## src/rtl/rca_pkg.sv

```systemverilog
`default_nettype none
// ============================================================================
// Module      : rca_pkg
// Description : Shared constants and {carry, sum} golden function for the RCA.
// Revision    : 1.0 - initial release
// ============================================================================
package rca_pkg;

  localparam int RCA_DEFAULT_WIDTH = 4;
  localparam int RCA_REF_MAX       = 32;

  // Operands are zero-extended to RCA_REF_MAX bits; callers slice [WIDTH:0].
  function automatic logic [RCA_REF_MAX:0] rca_ref(
    input logic [RCA_REF_MAX-1:0] a,
    input logic [RCA_REF_MAX-1:0] b,
    input logic                   cin
  );
    return {1'b0, a} + {1'b0, b} + {{RCA_REF_MAX{1'b0}}, cin};
  endfunction

endpackage
`default_nettype wire

```

## src/rtl/ripple_carry_adder_full_adder.sv

```systemverilog
`default_nettype none
// ============================================================================
// Module      : full_adder
// Description : One-bit full adder cell used as the ripple-carry stage.
// Revision    : 1.0 - initial release
// ============================================================================
module full_adder (
  input  logic a,
  input  logic b,
  input  logic cin,
  output logic s,
  output logic cout
);

  logic w_half;

  assign w_half = a ^ b;
  assign s      = w_half ^ cin;
  assign cout   = (a & b) | (cin & w_half);

endmodule
`default_nettype wire

```

## src/rtl/ripple_carry_adder.sv

```systemverilog
`default_nettype none
// ============================================================================
// Module      : ripple_carry_adder
// Description : WIDTH-bit unsigned ripple-carry adder; define RCA_REG_OUT_EN
//               to register sum/carry (1-cycle latency, async active-low reset).
// Revision    : 1.0 - initial release
// ============================================================================
module ripple_carry_adder
  import rca_pkg::*;
#(
  parameter int WIDTH = RCA_DEFAULT_WIDTH
) (
  input  logic             clk,
  input  logic             rst_n,
  input  logic [WIDTH-1:0] a,
  input  logic [WIDTH-1:0] b,
  input  logic             cin,
  output logic             carry,
  output logic [WIDTH-1:0] sum
);

  logic [WIDTH:0]   c;
  logic [WIDTH-1:0] w_sum;

  assign c[0] = cin;

  generate
    for (genvar i = 0; i < WIDTH; i++) begin : g_bit
      full_adder u_fa (
        .a    (a[i]),
        .b    (b[i]),
        .cin  (c[i]),
        .s    (w_sum[i]),
        .cout (c[i+1])
      );
    end
  endgenerate

`ifdef RCA_REG_OUT_EN
  always_ff @(posedge clk or negedge rst_n) begin
    if (!rst_n) begin
      sum   <= '0;
      carry <= 1'b0;
    end else begin
      sum   <= w_sum;
      carry <= c[WIDTH];
    end
  end
`else
  // Clock and reset exist only for port compatibility with the registered build.
  logic unused_clk_rst;
  assign unused_clk_rst = &{1'b0, clk, rst_n};

  assign sum   = w_sum;
  assign carry = c[WIDTH];
`endif

endmodule
`default_nettype wire

```

## config.mk

```make
export PLATFORM = ihp-sg13g2
export DESIGN_NAME = ripple_carry_adder
export DESIGN_NICKNAME = d
export VERILOG_FILES = /design/src/rtl/rca_pkg.sv /design/src/rtl/ripple_carry_adder_full_adder.sv /design/src/rtl/ripple_carry_adder.sv
export SDC_FILE = /design/constraint.sdc
export NUM_CORES = 1
export LEC_CHECK = 0
export BUFFER_PORTS_ARGS = -buffer_cell sg13g2_buf_2
export CAP_MARGIN = 20
export CORE_AREA = 20 20 83 86
export DETAILED_ROUTE_END_ITERATION = 12
export DIE_AREA = 0 0 103 106
export SLEW_MARGIN = 30
export SYNTH_ARGS = -nofsm -noshare
export SYNTH_HDL_FRONTEND = slang
export SYNTH_SLANG_ARGS = --single-unit
```

## constraint.sdc

```tcl
create_clock -name vclk -period 0.92
set_input_delay 0.184 -clock vclk [all_inputs]
set_output_delay 0.184 -clock vclk [all_outputs]
set_load 0.005 [all_outputs]
```

==> run summary <==
Status = finished with violations
Failing checks = negative setup slack
Max-slew violations = 0
Worst Path Max Fanout = 3
N_taps = 0
Starting Density = 7.31%
P_seq = 0 mW
TNS Setup = -0.128 ns
Logic gate share of total power = 99.8%
WS Path Type = in2out
Die Ht = 106 um
P per Cell Area = 237 nW/um2
Slew @ Worst Pin = 0.103 ns
Unrepaired setup endpoints after global routing = yes
Share of cells above drive strength 1 = 42.5%
Rows = 16
Crit-path most repeated cell = o21ai_1
Metal4 WL post-DR = 0 um
Register area = 0 um2
Sequential cell fraction of total power = 0%
Max Cap Viol = 0
Routed via count = 189
Synth Area per Inst = 10.6 um2
Num ports = 16
Worst path required time = 0.74 ns
Peak VDD IR = 0.355 mV
Layout area overhead = 76.3%
Overall Power = 0.115 mW
Post-CTS setup buffer count = 0
Initial DRC Count = 2
Comb group = 0.115 mW
DR top layer = Metal3
Switching Fraction = 38.8%
N_diodes = 0
Final sequential cell count = 0
DR vias/cell = 4.73
P_int = 0.0703 mW
Final setup vio count = 2
Post-route DRC = 0
Synthesized netlist cell count = 26
1st-pass router iterations = 2
Startpoint Class = input pin
Post-CTS Hold Buffers = 0
LEAKAGE = 209 nW
DRT Metal2 WL = 333 um
NetSw = 0.0447 mW
Overall Global Routing Usage = 0.925%
Post-Syn Area = 276 um2
Clock buffers = 0
Worst min path class = in2out
Hold_sp = a[3]
Final layout net count = 53
Relative slew slack = 95.9%
Final core occ = 12.9%
CP max stage delay = 0.11 ns
Top power group = combinational cells
Fin worst setup slack = -0.0648 ns
Wire length on Metal3 = 477 um
Routed length per instance = 20.3 um
Chip Width = 103 um
Synth unique cells = 11
Achievable Freq = 1020 MHz
Critical Path Start = b[0]
Final GP Congestion = 0.534
Port bufs = 14
Synth Warn # = 0
Min Hold Slack = 0.591 ns
GRT overflow = 0
Sequential-to-total area share from yosys stat = 0%
Worst path cell trace = buf_16, o21ai_1, a21oi_2, o21ai_1, nand2_1, xnor2_1, buf_2
Data arrival, critical path = 0.80 ns
Initial antenna violation count = 0
Min Tclk post-route = 0.985 ns
First-pass GRT wire length = 1170 um
Core ar. = 3770 um2
Worst path slowest cell = o21ai_1
Critical path endpoint category = output pin
Largest net degree at the start of global routing = 6
Final Hold Vio Count = 0
Syn Nets = 37
Place WS = -0.114 ns
Final Cycle Share = 107%
Post-Route WL = 811 um
Final HPWL DP = 718 um
Die area = 10900 um2
Antenna-violating nets left = 0
Max-fanout violation count = 0
Vias in the first global route = 184
[cells by family after synthesis]
kind of cell,after synthesis,share of synthesized area (%)
buffers and inverters,4,10.5
AND/OR/NAND/NOR,5,13.8
AO/OA/AOI/OAI,9,33.5
XOR/XNOR,8,42.1
[layout by cell type (no fill, tap or decap)]
cell	instances
buf_8	3
buf_1	2
o21ai_1	5
xnor2_1	7
a21oi_2	1
a22oi_1	1
or2_1	1
buf_2	12
buf_16	1
nor2_1	1
xor2_1	1
nand2_1	3
a21oi_1	1
a21o_1	1
[final cells by class]
| type | count | area, um2 |
|---|---|---|
| repair buffers | 18 | 240 |
| fillers | 288 | 3290 |
| multi-input cells | 22 | 247 |
[final timing paths]
| kind | cells after the start | slack, ns | to |
|---|---|---|---|
| setup / recovery | 7 | -0.06 | sum[3] |
| hold / removal | 4 | 0.59 | carry |
[cell usage after synthesis]
cell     n  share of area [%]
nand2_1  3                7.9
xor2_1   1                5.3
o21ai_1  5                 16
a21oi_2  1                5.3
a21o_1   1                4.6
nor2_1   1                2.6
a21oi_1  1                3.3
buf_1    4                 11
or2_1    1                3.3
a22oi_1  1                3.9
xnor2_1  7                 37
[power by group through the flow]
stage	combinational (mW)	clock, mW	sequential [mW]
floorplan	0.0534	0	0
detailed placement	0.0992	0	0
global route	0.125	0	0
CTS	0.116	0	0
global placement	0.0966	0	0
[routing by layer]
metal | vias to the layer above | global-route usage, %
Metal5 | - | 0
Metal4 | 0 | 0
Metal3 | 0 | 1.81
Metal2 | 76 | 1.89
Metal1 | 113 | -
[per-stage QoR]
step	instances	area (um2)
after detailed placement	40	403
after global placement	40	403
final	40	486
after CTS	40	484
after floorplan	26	276
after global routing	40	486
[timing repair]
item,in CTS,in global routing
gates resized for setup,6,1
endpoints found under the setup margin,3,4
pin swaps,2,0
[worst max-delay path, delay by kind of cell]
kind	cells	cell delay (ns)
buffers and inverters	2	0.14
AOI/OAI and AO/OA	3	0.29
xor gates and xnor gates	1	0.10
and+or+nand+nor	1	0.08
Note: power is estimated with default switching activity, not from simulation.
